===== config.mk =====
export PLATFORM = ihp-sg13g2
export DESIGN_NAME = ball_datapath
export DESIGN_NICKNAME = d
export VERILOG_FILES = /design/src/rtl/ball_datapath.sv
export SDC_FILE = /design/constraint.sdc
export NUM_CORES = 1
export LEC_CHECK = 0
export BUFFER_PORTS_ARGS = -buffer_cell sg13g2_buf_2
export CORE_MARGIN = 17
export CORE_UTILIZATION = 60
export CTS_CLUSTER_SIZE = 7
export DETAILED_ROUTE_END_ITERATION = 16
export MAX_ROUTING_LAYER = Metal4
export PLACE_DENSITY_LB_ADDON = 0.15
export SETUP_SLACK_MARGIN = 0.3
export SYNTH_ARGS = -nofsm -noshare
export SYNTH_HDL_FRONTEND = slang
export SYNTH_SLANG_ARGS = --single-unit

===== constraint.sdc =====
create_clock -name clk -period 1.9 [get_ports clk]
set_clock_uncertainty 0.1 [all_clocks]
set_input_delay 0.38 -clock clk [delete_from_list [all_inputs] [get_ports clk]]
set_output_delay 0.38 -clock clk [all_outputs]
set_load 0.1 [all_outputs]

===== src/rtl/ball_datapath.sv =====
// Pong ball datapath: steps the ball once per frame, detects paddle, border and miss events,
// and keeps the score and serve/game-over sequencing. All outputs are registered.
module ball_datapath #(
  parameter int H_ACTIVE       = 640,
  parameter int V_ACTIVE       = 480,
  parameter int BALL_SIZE      = 8,
  parameter int PADDLE_W       = 8,
  parameter int PADDLE_H       = 64,
  parameter int LEFT_PADDLE_X  = 16,
  parameter int RIGHT_PADDLE_X = 616,
  parameter int SERVE_FRAMES   = 60,
  parameter int WIN_SCORE      = 9
) (
  input  logic       clk,
  input  logic       reset,
  input  logic       frame_tick,
  input  logic [3:0] cw_ballMovement,
  input  logic [9:0] paddle_left_y,
  input  logic [9:0] paddle_right_y,
  output logic [3:0] sw_ballMovement,
  output logic [9:0] ball_x,
  output logic [9:0] ball_y,
  output logic [3:0] score_left,
  output logic [3:0] score_right,
  output logic       game_over
);

  localparam logic [9:0]  CX         = 10'((H_ACTIVE - BALL_SIZE) / 2);
  localparam logic [9:0]  CY         = 10'((V_ACTIVE - BALL_SIZE) / 2);
  localparam logic [9:0]  X_MAX      = 10'(H_ACTIVE - BALL_SIZE);
  localparam logic [9:0]  Y_MAX      = 10'(V_ACTIVE - BALL_SIZE);
  localparam logic [9:0]  L_FACE     = 10'(LEFT_PADDLE_X + PADDLE_W);
  localparam logic [10:0] BS11       = 11'(BALL_SIZE);
  localparam logic [10:0] PH11       = 11'(PADDLE_H);
  localparam logic [10:0] R_FACE11   = 11'(RIGHT_PADDLE_X);
  localparam logic [3:0]  WIN4       = 4'(WIN_SCORE);
  localparam logic [7:0]  SERVE_LAST = 8'(SERVE_FRAMES - 1);

  typedef enum logic [2:0] {S_SERVE, S_IDLE, S_MOVE, S_CHECK, S_OVER} state_t;

  state_t     state_q;
  logic [7:0] cnt_q;
  logic [9:0] x_q, y_q;
  logic [3:0] sw_q, sl_q, sr_q;
  logic       go_q;

  logic       xp, xn, yp, yn;
  logic [9:0] x_d, y_d;
  logic [3:0] sl_inc, sr_inc;
  logic [10:0] x11, y11, pr11, pl11;
  logic       miss_l, miss_r, hit_r, hit_l, hit_top, hit_bot;

  // Undefined codes decode to no direction, which also means no event can match.
  assign xp = (cw_ballMovement == 4'b0001) || (cw_ballMovement == 4'b0100);
  assign xn = (cw_ballMovement == 4'b0010) || (cw_ballMovement == 4'b0011);
  assign yp = (cw_ballMovement == 4'b0001) || (cw_ballMovement == 4'b0011);
  assign yn = (cw_ballMovement == 4'b0100) || (cw_ballMovement == 4'b0010);

  always_comb begin
    x_d = x_q;
    y_d = y_q;
    if (xp && x_q < X_MAX) x_d = x_q + 10'd1;
    if (xn && x_q != 10'd0) x_d = x_q - 10'd1;
    if (yp && y_q < Y_MAX) y_d = y_q + 10'd1;
    if (yn && y_q != 10'd0) y_d = y_q - 10'd1;
  end

  assign x11  = {1'b0, x_q};
  assign y11  = {1'b0, y_q};
  assign pr11 = {1'b0, paddle_right_y};
  assign pl11 = {1'b0, paddle_left_y};

  assign miss_l  = xn && (x_q == 10'd0);
  assign miss_r  = xp && (x_q == X_MAX);
  assign hit_r   = xp && (x11 + BS11 == R_FACE11) && (y11 + BS11 > pr11) && (y11 < pr11 + PH11);
  assign hit_l   = xn && (x_q == L_FACE) && (y11 + BS11 > pl11) && (y11 < pl11 + PH11);
  assign hit_top = yn && (y_q == 10'd0);
  assign hit_bot = yp && (y_q == Y_MAX);

  assign sl_inc = sl_q + 4'd1;
  assign sr_inc = sr_q + 4'd1;

  always_ff @(posedge clk) begin
    if (reset) begin
      state_q <= S_SERVE;
      cnt_q   <= '0;
      x_q     <= CX;
      y_q     <= CY;
      sw_q    <= '0;
      sl_q    <= '0;
      sr_q    <= '0;
      go_q    <= 1'b0;
    end else begin
      sw_q <= '0;
      case (state_q)
        S_SERVE: begin
          x_q <= CX;
          y_q <= CY;
          if (frame_tick) begin
            if (cnt_q == SERVE_LAST) begin
              cnt_q   <= '0;
              state_q <= S_IDLE;
            end else begin
              cnt_q <= cnt_q + 8'd1;
            end
          end
        end
        S_IDLE: if (frame_tick) state_q <= S_MOVE;
        S_MOVE: begin
          x_q     <= x_d;
          y_q     <= y_d;
          state_q <= S_CHECK;
        end
        S_CHECK: begin
          state_q <= S_IDLE;
          if (miss_l || miss_r) begin
            sw_q <= 4'b0101;
            x_q  <= CX;
            y_q  <= CY;
            if (miss_l) sr_q <= sr_inc;
            else        sl_q <= sl_inc;
            if ((miss_l && sr_inc == WIN4) || (!miss_l && sl_inc == WIN4)) begin
              go_q    <= 1'b1;
              state_q <= S_OVER;
            end else begin
              state_q <= S_SERVE;
            end
          end else if (hit_r) begin
            sw_q <= 4'b0001;
          end else if (hit_l) begin
            sw_q <= 4'b0010;
          end else if (hit_top) begin
            sw_q <= 4'b0011;
          end else if (hit_bot) begin
            sw_q <= 4'b0100;
          end
        end
        S_OVER: state_q <= S_OVER;
        default: state_q <= S_SERVE;
      endcase
    end
  end

  assign sw_ballMovement = sw_q;
  assign ball_x          = x_q;
  assign ball_y          = y_q;
  assign score_left      = sl_q;
  assign score_right     = sr_q;
  assign game_over       = go_q;

endmodule


## Yosys cells after proc, flatten, opt, wreduce, memory -nomap -nowiden

Cells that the tools add are included.

| word-level totals | value |
|---|---|
| register bits after elaboration | 44 |
| output and inout bits | 33 |
| logic and storage cells | 109 |
| input port bits | 27 |

| operators by class | value |
|---|---|
| muxes and demuxes | 20 |
| reductions and logical operators | 39 |
| bitwise gates (word level) | 2 |
| equality and inequality tests | 21 |
| add/subtract/negate cells | 11 |
| order comparisons | 6 |

Operators by type and width:

| operator | number |
|---|---|
| 2-to-1 mux 10 bit | 6 |
| case mux 10 bit (3 select lines) | 2 |
| 2-to-1 mux 3 bit | 10 |
| adder 10 x 4 -> 11 bit, second input constant | 2 |
| adder 10 x 7 -> 11 bit, second input constant | 2 |
| greater-than comparator 11 x 10 -> 1 bit | 2 |
| less-than comparator 10 x 11 -> 1 bit | 2 |
| adder 10 x 1 -> 10 bit, second input constant | 2 |
| zero test 10 bit | 2 |
| nonzero test 10 bit | 2 |
| subtractor 10 x 1 -> 10 bit, second input constant | 2 |
| AND reduction 3 bit | 6 |
| logical AND 1 bit | 16 |
| case mux 3 bit (5 select lines) | 1 |
| == test 11 x 10 -> 1 bit, second input constant | 1 |
| == test 10 bit, second input constant | 1 |
| == test 10 x 5 -> 1 bit, second input constant | 1 |
| == test 10 x 9 -> 1 bit, second input constant | 1 |
| less-than comparator 10 bit, second input constant | 1 |
| less-than comparator 10 x 9 -> 1 bit, second input constant | 1 |
| adder 4 x 1 -> 4 bit, second input constant | 2 |
| adder 8 x 1 -> 8 bit, second input constant | 1 |
| == test 4 x 2 -> 1 bit, second input constant | 2 |
| == test 4 bit, second input constant | 2 |
| 18 further kinds | 29 |

## Logic depth before layout (Yosys ltp)

Gate-level depths: netlist of the first run.

| logic depth | value |
|---|---|
| depth in word-level cells | 9 |
| depth in mapped cells | 13 |
| depth with buffers taken out | 8 |

## Worst setup path after synthesis of the first run

OpenSTA, ideal clock, no wires.

| path | value |
|---|---|
| kind | register to register |
| start | register x_q[2], in the netlist ball_x[2] |
| end | register y_q[7], in the netlist ball_y[7] |
| buffers on the path | 5 |
| stages on the path, launching flop included | 14 |
| required time | 1.681 ns |
| library setup time | 0.119 ns |
| arrival time | 1.790 ns |
| setup slack | -0.109 ns |
| period minus slack after synthesis | 2.009 ns |
| cell sequence | dfrbpq_1 buf_8 or4_1 buf_4 nor2_2 and4_1 buf_8 or3_2 buf_8 and2_1 and2_1 buf_8 nand3_1 a21o_1 |

| on the way | value |
|---|---|
| word-level cells in the longest chain between the ends | 5 |
| elaborated cells between the ends (all ways) | 7 |
| those cells by class | eq/ne: 2; reduce/logical: 5 |

Ends and longest elaborated chain:

| item | line | source |
|---|---|---|
| start, declared | 43 | `logic [9:0] x_q, y_q;` |
| start signal, assigned | 87 | `x_q <= CX;` |
| start signal, assigned | 97 | `x_q <= CX;` |
| start signal, assigned | 110 | `x_q <= x_d;` |
| == test 10 bit / zero test 10 bit (equally long branches) | 74, 73 |  |
| logical AND 1 bit (on tied branches) | 74, 73 |  |
| logical OR 1 bit (*) | 116 | `if (miss_l \|\| miss_r) begin` |
| inequality test 2 bit (no line) (*) | - |  |
| AND reduction 3 bit (no line) (*) | - |  |
| end signal, assigned | 111 | `y_q <= y_d;` |
| end, declared | 43 |  |

Every way passes the cells marked *; elsewhere a longest branch is shown, timed or not.
A chain may end at the register's enable or synchronous reset.

## Worst setup path in the final report of the first run

| path | value |
|---|---|
| start | register x_q[2], in the netlist ball_x[2] |
| end | register x_q[6], in the netlist ball_x[6] |

| on the way | value |
|---|---|
| word-level cells in the longest chain between the ends | 5 |
| elaborated cells between the ends (all ways) | 17 |
| those cells by class | add/sub: 2; order compare: 1; eq/ne: 3; mux: 3; reduce/logical: 8 |

Ends and longest elaborated chain:

| item |
|---|
| parallel branches: the longest is 5 deep, another holds adder 10 x 1 -> 10 bit |

Several ways; the timed one is not identified. The select of a mux whose other input is x is not followed.

==> results of run 1 <==
logic make-up (layout without fill, tap and decap cells):
| group | count (synthesis) | in the layout | synth area share |
|---|---|---|---|
| XOR/XNOR | 26 | 26 | 0.0510 |
| multiplexers | 3 | 3 | 0.00736 |
| AND/OR/NAND/NOR | 298 | 298 | 0.367 |
| other | 2 | 44 | 0.00196 |
| flip-flops | 43 | 43 | 0.285 |
| buffers and inverters | 81 | 190 | 0.0920 |
| AO/OA/AOI/OAI | 142 | 142 | 0.196 |
final cells by class:
cell class / count / area (um^2)
multi-input combinational: 469 / 4700
clock inverter: 5 / 27.2
fill: 595 / 2850
clock buffer: 10 / 138
inverter: 22 / 123
sequential: 43 / 2140
timing repair buffer: 153 / 1390
tie: 44 / 319
flip-flops by register name, indices dropped and copies added (netlist names):
register,count
ball_x,10
ball_y,10
cnt_q,8
game_over,1
score_left,4
score_right,4
state_q,3
sw_ballMovement,3
per-layer routing:
metal   global-route usage  share of wire
Metal2               0.301           0.52
Metal3               0.150           0.40
Metal5                   -              0
Metal4            0.000438          0.076
synth_stat cells, types with 11 or more instances:
cell and instances:
nand3_1 33, nand2b_1 19, nor3_1 17, nor2_1 62
a21oi_1 45, o21ai_1 54, dfrbpq_1 43, nor4_1 13
buf_1 33, or2_1 13, a22oi_1 16, nor2b_1 21
nand4_1 14, nand2_1 45, a221oi_1 17, inv_1 22
and3_1 11, and2_1 26, xnor2_1 17, buf_2 17
power groups by stage:
stage          combinational, mW  clock [mW]  sequential [mW]
6_report                   0.277       0.416             1.22
4_1_cts                    0.250       0.421             1.22
3_5_place_dp               0.245           0             1.24
3_3_place_gp               0.236           0             1.24
5_1_grt                    0.303       0.457             1.22
2_1_floorplan              0.190           0             1.24
worst min-delay path by stage:
stage	endpoint	slack, ns	startpoint	cells past startpoint
after global routing	ball_y[8]	0.24	reset	2
final	game_over	0.21	game_over	2
after global placement	game_over	0.20	game_over	2
after CTS	game_over	0.21	game_over	2
after floorplan	state_q[1]	0.19	state_q[2]	1
after detailed placement	game_over	0.20	game_over	2
worst max-delay path: cells and delay by family, from the launching register on:
family	cells	cell delay (ns)
and+or+nand+nor	4	0.59
AOI/OAI and AO/OA	3	0.49
DFF	1	0.20
buffers and inverters	1	0.13
timing repair:
item                                    CTS  global route
endpoints found under the setup margin   15            26
setup buffers                            16            27
endpoints found under the hold margin     0             0
gates resized for setup                  25            32
cloned                                    0             0
pin swaps                                15            32
==> flow_metrics.env, run 1 <==
export IMPL_outcome="complete, no violations"
export IMPL_drtPass1Iterations=5
export IMPL_total_power_mw=1.91
export IMPL_avgSynthCellArea_um2=12.4
export IMPL_arrival_ns=1.65
export IMPL_synth_ff_type="dfrbpq_1"
export IMPL_place_ws_ns=0.0214
export IMPL_fanout_violations=0
export IMPL_metal4_length_um=1330
export IMPL_crit_end="ball_x[6]"
export IMPL_vias=4853
export IMPL_cts_root_buf="buf_4"
export IMPL_ys_seq_area_frac=0.285
export IMPL_internal_power_mw=1.51
export IMPL_critPathCaptureType="register"
export IMPL_wl_metal2_um=9080
export IMPL_critical_path_startpoint="ball_x[2]"
export IMPL_antenna_left=0
export IMPL_antenna_found_initial=0
export IMPL_yosys_cell_types_count=36
export IMPL_syn_cell_area_mm2=0.00739
export IMPL_worst_setup_path_type="reg2reg"
export IMPL_r2r_end="ball_x[6]"
export IMPL_die_w_um=145
export IMPL_tightest_slew_ns=0.298
export IMPL_swShare=0.213
export IMPL_netlist_area_leader_share=0.285
export IMPL_worstRegToRegCells=8
export IMPL_insertion_delay_ns=0.24
export IMPL_slowest_delay_ns=0.24
export IMPL_max_slew_margin_rel=0.881
export IMPL_h_tree_depth=3
export IMPL_drt_iter0_drc=448
export IMPL_r2r_start="ball_x[2]"
export IMPL_nNetsFinal=769
export IMPL_hold_violations=0
export IMPL_drv_slew=0
export IMPL_switching_power_mw=0.408
export IMPL_final_cells=746
export IMPL_yosysTopAreaCell="dfrbpq_1"
export IMPL_combPwrFrac=0.145
export IMPL_min_period_ns=1.64
export IMPL_place_congestion=0.654
export IMPL_postSynthCellCount=595
export IMPL_maxCapViolCount=0
export IMPL_clkTransAtPathRegs_ns=0.05
export IMPL_dieArea_mm2=0.0210
export IMPL_rrSetupSlack_ns=0.26
export IMPL_ys_seq_elements=43
export IMPL_critPathLaunchType="register"
export IMPL_overflow=0
export IMPL_cts_buffer_depth=2
export IMPL_final_cell_mix="buf_2 (74), buf_1 (69), nor2_1 (60), o21ai_1 (54), tiehi (43)"
export IMPL_taps=0
export IMPL_diodes=0
export IMPL_holdBufCountCts=0
export IMPL_grt_usage=0.151
export IMPL_viasPerCell=6.51
export IMPL_drt_wl_total_um=17400
export IMPL_die_h_um=145
export IMPL_crit_required_ns=1.91
export IMPL_drc=0
export IMPL_crit_slowest_cell="a221oi_1"
export IMPL_power_density_mw_per_mm2=217
export IMPL_grt_max_degree=9
export IMPL_post_drt_wl_per_cell_um=23.3
export IMPL_cts_buffers_inserted=9
export IMPL_dp_hpwl_um=12900
export IMPL_final_common_cell="buf_2"
export IMPL_core_rowCount=28
export IMPL_grt_pass1_wl_um=27100
export IMPL_wl_metal3_um=6990
export IMPL_cts_sink_count=43
export IMPL_cts_tree="done"
export IMPL_fmax_mhz=609
export IMPL_setup_tns_final_ns=0
export IMPL_io_buffers=58
export IMPL_area_growth_pct=19.5
export IMPL_final_area_mm2=0.00884
export IMPL_initial_utilization=0.633
export IMPL_postPlaceCellArea_mm2=0.00811
export IMPL_drive_gt1_frac=0.194
export IMPL_ioPinCount=60
export IMPL_yosysWarnings=1
export IMPL_post_place_cells=688
export IMPL_pwr_share_clk=0.217
export IMPL_ir_drop_mv=2.78
export IMPL_sequentialPowerShare=0.638
export IMPL_grt_pass1_vias=4429
export IMPL_holdWs_ns=0.208
export IMPL_hold_class="reg2reg"
export IMPL_rsz0062_at_grt="yes"
export IMPL_finalSetupViolCount=0
export IMPL_core_area_mm2=0.0117
export IMPL_period_share=0.864
export IMPL_path_cells="or4_1, nand2b_1, o21ai_1, buf_2, nand4_1, a221oi_1, nand3b_1, a21oi_1"
export IMPL_leakage_nw=217
export IMPL_synthTopCellsByArea="dfrbpq_1 (28%), o21ai_1 (6.6%), nor2_1 (6.1%)"
export IMPL_cp_max_fo=4
export IMPL_fin_util=0.756
export IMPL_fin_ws_ns=0.258
(Power assumes the default switching activity.)
==> inputs of run 2 (changes only) <==
Settings changed: CORE_UTILIZATION 60 to 54.
Clock period 1.9 ns to 1.3 ns, I/O delays scaled along.
==> run 2 against run 1 <==
Against the previous run: the flow now finishes with violations (negative setup slack); worst hold slack got worse by 0.052 ns; worst setup slack got worse by 0.92 ns; non-clock buffer count increased by 210; core utilization increased by 18 points; critical endpoint is now ball_y[4].
==> flow_metrics.env, run 2 (same netlist as run 1, synthesis figures left out) <==
export IMPL_io_buffers=58
export IMPL_cts_buffer_depth=2
export IMPL_grt_pass1_vias=5914
export IMPL_worstRegToRegCells=12
export IMPL_area_growth_pct=66.8
export IMPL_core_rowCount=30
export IMPL_vias=7246
export IMPL_fillers=231
export IMPL_cts_root_buf="buf_4"
export IMPL_r2r_start="ball_y[6]"
export IMPL_arrival_ns=1.96
export IMPL_min_period_ns=1.96
export IMPL_nNetsFinal=979
export IMPL_grt_usage=0.220
export IMPL_taps=0
export IMPL_final_cell_mix="buf_1 (220), buf_2 (62), nor2_1 (55), o21ai_1 (54), tiehi (43)"
export IMPL_antenna_left=0
export IMPL_leakage_nw=224
export IMPL_max_slew_margin_rel=0.877
export IMPL_drc=0
export IMPL_r2r_end="ball_y[4]"
export IMPL_hold_end="ball_x[7]"
export IMPL_h_tree_depth=3
export IMPL_drv_slew=0
export IMPL_ioPinCount=60
export IMPL_crit_required_ns=1.30
export IMPL_final_area_mm2=0.0123
export IMPL_period_share=1.51
export IMPL_crit_slowest_cell="nor4_1"
export IMPL_critPathCaptureType="register"
export IMPL_tightest_slew_ns=0.309
export IMPL_place_congestion=0.625
export IMPL_drt_iter0_drc=1293
export IMPL_path_buf_inv=4
export IMPL_cts_sink_count=43
export IMPL_overflow=0
export IMPL_die_h_um=151
export IMPL_rrSetupSlack_ns=-0.66
export IMPL_dieArea_mm2=0.0228
export IMPL_critical_path_startpoint="ball_y[6]"
export IMPL_finalSetupViolCount=40
export IMPL_holdWs_ns=0.155
export IMPL_grt_pass1_wl_um=41000
export IMPL_maxCapViolCount=0
export IMPL_viasPerCell=7.57
export IMPL_cp_max_fo=4
export IMPL_rsz0062_at_grt="yes"
export IMPL_fin_ws_ns=-0.659
export IMPL_holdBufCountCts=0
export IMPL_ir_drop_mv=7.01
export IMPL_outcome="complete, but fails checks"
export IMPL_multi_input_area_mm2=0.00484
export IMPL_die_w_um=151
export IMPL_post_drt_wl_per_cell_um=37.1
export IMPL_path_cells="nor4_1, buf_2, nand3_1, buf_4, nand2_2, buf_1, buf_2, nand3_1, o21ai_1, and2_1, a22oi_1, nor2_1"
export IMPL_cts_tree="done"
export IMPL_clkTransAtPathRegs_ns=0.06
export IMPL_worst_setup_path_type="reg2reg"
export IMPL_dp_hpwl_um=15300
export IMPL_insertion_delay_ns=0.25
export IMPL_diodes=0
export IMPL_place_ws_ns=-0.405
export IMPL_initial_utilization=0.559
export IMPL_postPlaceCellArea_mm2=0.00952
export IMPL_cts_buffers_inserted=9
export IMPL_hold_violations=0
export IMPL_final_common_cell="buf_1"
export IMPL_violations="negative setup slack"
export IMPL_path_delay_family="simple AND/OR/NAND/NOR gates"
export IMPL_setup_tns_final_ns=-15.37
export IMPL_seqCellArea_mm2=0.00216
export IMPL_fin_util=0.932
export IMPL_slowest_delay_ns=0.27
export IMPL_fanout_violations=0
export IMPL_grt_max_degree=9
export IMPL_antenna_found_initial=0
export IMPL_drt_wl_total_um=35500
export IMPL_min_delay_start="reset"
export IMPL_core_area_mm2=0.0132
export IMPL_drive_gt1_frac=0.253
export IMPL_hold_depth=2
export IMPL_drtPass1Iterations=5
export IMPL_critPathLaunchType="register"
export IMPL_fmax_mhz=510
export IMPL_hold_class="in2reg"
export IMPL_power_density_mw_per_mm2=254
[run 2: cell count changes in the layout (fill, tap and decap cells not counted), sizes merged]
cell and change:
buf +211
[run 2: worst max-delay path by stage]
stage	end	slack, ns	depth (start not counted)
2_1_floorplan	ball_y[6]	-0.52	13
4_1_cts	sw_ballMovement[1]	-0.29	9
6_report	ball_y[4]	-0.66	12
3_5_place_dp	sw_ballMovement[1]	-0.41	10
5_1_grt	ball_y[4]	-0.68	12
3_3_place_gp	sw_ballMovement[2]	-0.41	10
[run 2: worst reg2reg max path, stage by stage (launching register included)]
cell and delay [ns]:
dfrbpq_2 0.22, nor4_1 0.27, buf_2 0.16, nand3_1 0.12
buf_4 0.13, nand2_2 0.05, buf_1 0.08, buf_2 0.10
nand3_1 0.13, o21ai_1 0.13, and2_1 0.14, a22oi_1 0.06
nor2_1 0.14
[run 2: layer usage]
metal / GRT usage / vias up / part of all wire / routed length [um]
Metal1: - / 2782 / - / -
Metal2: 0.432 / 3281 / 0.40 / 14100
Metal3: 0.194 / 1183 / 0.36 / 12800
Metal4: 0.0418 / 0 / 0.24 / 8580
Metal5: - / - / 0 / 0
[run 2: metrics by stage]
| step | instances | total power [mW] |
|---|---|---|
| 4_1_cts | 919 | 2.91 |
| 6_report | 957 | 3.13 |
| 2_1_floorplan | 637 | 2.09 |
| 3_3_place_gp | 868 | 2.22 |
| 5_1_grt | 957 | 3.19 |
| 3_5_place_dp | 868 | 2.24 |
[run 2: power breakdown]
part	internal [mW]	switching, mW
Sequential	1.76	0.0146
Combinational	0.262	0.387
Clock	0.286	0.414
[run 2: area by class of cell]
type / count / area share
clock buffers: 11 / 0.0118
clock inverters: 5 / 0.00221
inverters: 22 / 0.00986
multi-input cells: 469 / 0.393
flip-flops and latches: 43 / 0.175
tie cells: 44 / 0.0259
repair buffers: 363 / 0.383
[run 2: repair_timing]
item / 4_1_cts / 5_1_grt
pin swaps: 60 / 44
endpoints found under the setup margin: 72 / 72
resized for setup: 204 / 56
setup buffers: 35 / 38
==> inputs of run 3 (changes only) <==
Settings changed: CORE_MARGIN 17 to 24.
==> run 3 against run 2 <==
Against the previous run: sequential power is essentially flat; clock power shrank 5.7%; the flow still finishes with violations (negative setup slack); global-route usage shrank 5.2 points; fmax grew 0.26%; design area shrank 1.0%; highest routed layer unchanged; power shrank 2.5%; first-iteration DRC count shrank 5.3%; worst hold slack gained 0.034 ns; cell count shrank 0.63%; largest power group unchanged.
==> flow_metrics.env, run 3 (same netlist as run 1, synthesis figures left out) <==
export IMPL_fanout_violations=0
export IMPL_io_buffers=58
export IMPL_core_rowCount=30
export IMPL_vias=6941
export IMPL_crit_required_ns=1.30
export IMPL_final_cells=951
export IMPL_path_delay_family="simple AND/OR/NAND/NOR gates"
export IMPL_fmax_mhz=512
export IMPL_final_common_cell="buf_1"
export IMPL_finalSetupViolCount=39
export IMPL_cts_root_buf="buf_4"
export IMPL_insertion_delay_ns=0.24
export IMPL_ir_drop_mv=7.24
export IMPL_cts_tree="done"
export IMPL_drtPass1Iterations=5
export IMPL_worst_setup_path_type="reg2reg"
export IMPL_grt_pass1_vias=5542
export IMPL_cts_sink_count=43
export IMPL_place_congestion=0.620
export IMPL_final_area_mm2=0.0122
export IMPL_grt_usage=0.169
export IMPL_h_tree_depth=3
export IMPL_core_area_mm2=0.0132
export IMPL_maxCapViolCount=0
export IMPL_cts_buffer_depth=2
export IMPL_holdWs_ns=0.189
export IMPL_die_w_um=165
export IMPL_cp_max_fo=5
export IMPL_grt_pass1_wl_um=37800
export IMPL_critPathLaunchType="register"
export IMPL_drc=0
export IMPL_overflow=0
export IMPL_period_share=1.50
export IMPL_rsz0062_at_grt="yes"
export IMPL_final_cell_mix="buf_1 (218), buf_2 (63), nor2_1 (55), o21ai_1 (54)"
export IMPL_nNetsFinal=974
export IMPL_setup_tns_final_ns=-14.47
export IMPL_path_buf_inv=3
export IMPL_arrival_ns=1.96
export IMPL_max_slew_margin_rel=0.877
export IMPL_cts_buffers_inserted=9
export IMPL_clkTransAtPathRegs_ns=0.06
export IMPL_wl_metal3_um=12000
export IMPL_area_growth_pct=65.1
export IMPL_grt_max_degree=9
export IMPL_antenna_left=0
export IMPL_dp_hpwl_um=15600
export IMPL_taps=0
export IMPL_ioPinCount=60
export IMPL_postPlaceCellArea_mm2=0.00952
export IMPL_total_power_mw=3.05
export IMPL_place_ws_ns=-0.427
export IMPL_diodes=0
export IMPL_post_place_cells=863
export IMPL_metal4_length_um=7150
export IMPL_die_h_um=165
export IMPL_critPathCaptureType="register"
export IMPL_dieArea_mm2=0.0272
export IMPL_min_period_ns=1.95
export IMPL_drt_iter0_drc=1225
export IMPL_hold_class="in2reg"
export IMPL_drt_wl_total_um=33300
export IMPL_crit_slowest_cell="and4_1"
export IMPL_drive_gt1_frac=0.244
export IMPL_initial_utilization=0.559
export IMPL_violations="negative setup slack"
export IMPL_path_cells="buf_2, buf_8, nor3_2, and2_1, and4_1, or3_2, nand2_2, nor2_2, buf_1, a22oi_1, nor2_1"
export IMPL_outcome="complete, but fails checks"
export IMPL_slowest_delay_ns=0.22
export IMPL_antenna_found_initial=0
export IMPL_holdBufCountCts=0
export IMPL_wl_metal2_um=14100
export IMPL_leakage_nw=223
export IMPL_hold_violations=0
export IMPL_power_density_mw_per_mm2=250
export IMPL_post_drt_wl_per_cell_um=35.0
export IMPL_fin_util=0.923
export IMPL_drv_slew=0
export IMPL_fin_ws_ns=-0.654
export IMPL_viasPerCell=7.30
export IMPL_tightest_slew_ns=0.308
[run 3: cell count changes in the layout (fill, tap and decap cells not counted), sizes merged]
cell	delta
buf	-6
[run 3: what timing repair did]
| item | 4_1_cts | 5_1_grt |
|---|---|---|
| endpoints found under the setup margin | 73 | 71 |
| cloned | 0 | 0 |
| setup buffers | 33 | 40 |
| hold endpoints to repair | 0 | 0 |
| gates resized for setup | 185 | 67 |
| pin swaps | 50 | 58 |
[run 3: final cells by class]
cell class                 count  area [um^2]
multi-input combinational    469         4820
sequential                    43         2160
timing repair buffer         358         4620
tie                           44          319
inverter                      22          120
clock buffer                  10          138
fill                         278         1020
clock inverter                 5         27.2
[run 3: final timing paths]
kind         startpoint         to  slack, ns  depth (start not counted)
min               reset  ball_x[8]       0.19                          3
min reg2reg   game_over  game_over       0.24                          2
max reg2reg   ball_x[2]  ball_x[7]      -0.65                         11
max           ball_x[2]  ball_x[7]      -0.65                         11
[run 3: per-layer routing]
metal	share of wire	global-route usage
Metal5	0	-
Metal3	0.36	0.153
Metal4	0.22	0.0132
Metal2	0.42	0.345
[run 3: power by group]
part | switching (mW) | internal, mW
sequential | 0.0132 | 1.77
combinational | 0.362 | 0.249
clock | 0.384 | 0.276
[run 3: worst min-delay path: stages]
cell and delay, ns:
buf_2 0.07, nor2_1 0.05, a21oi_1 0.08
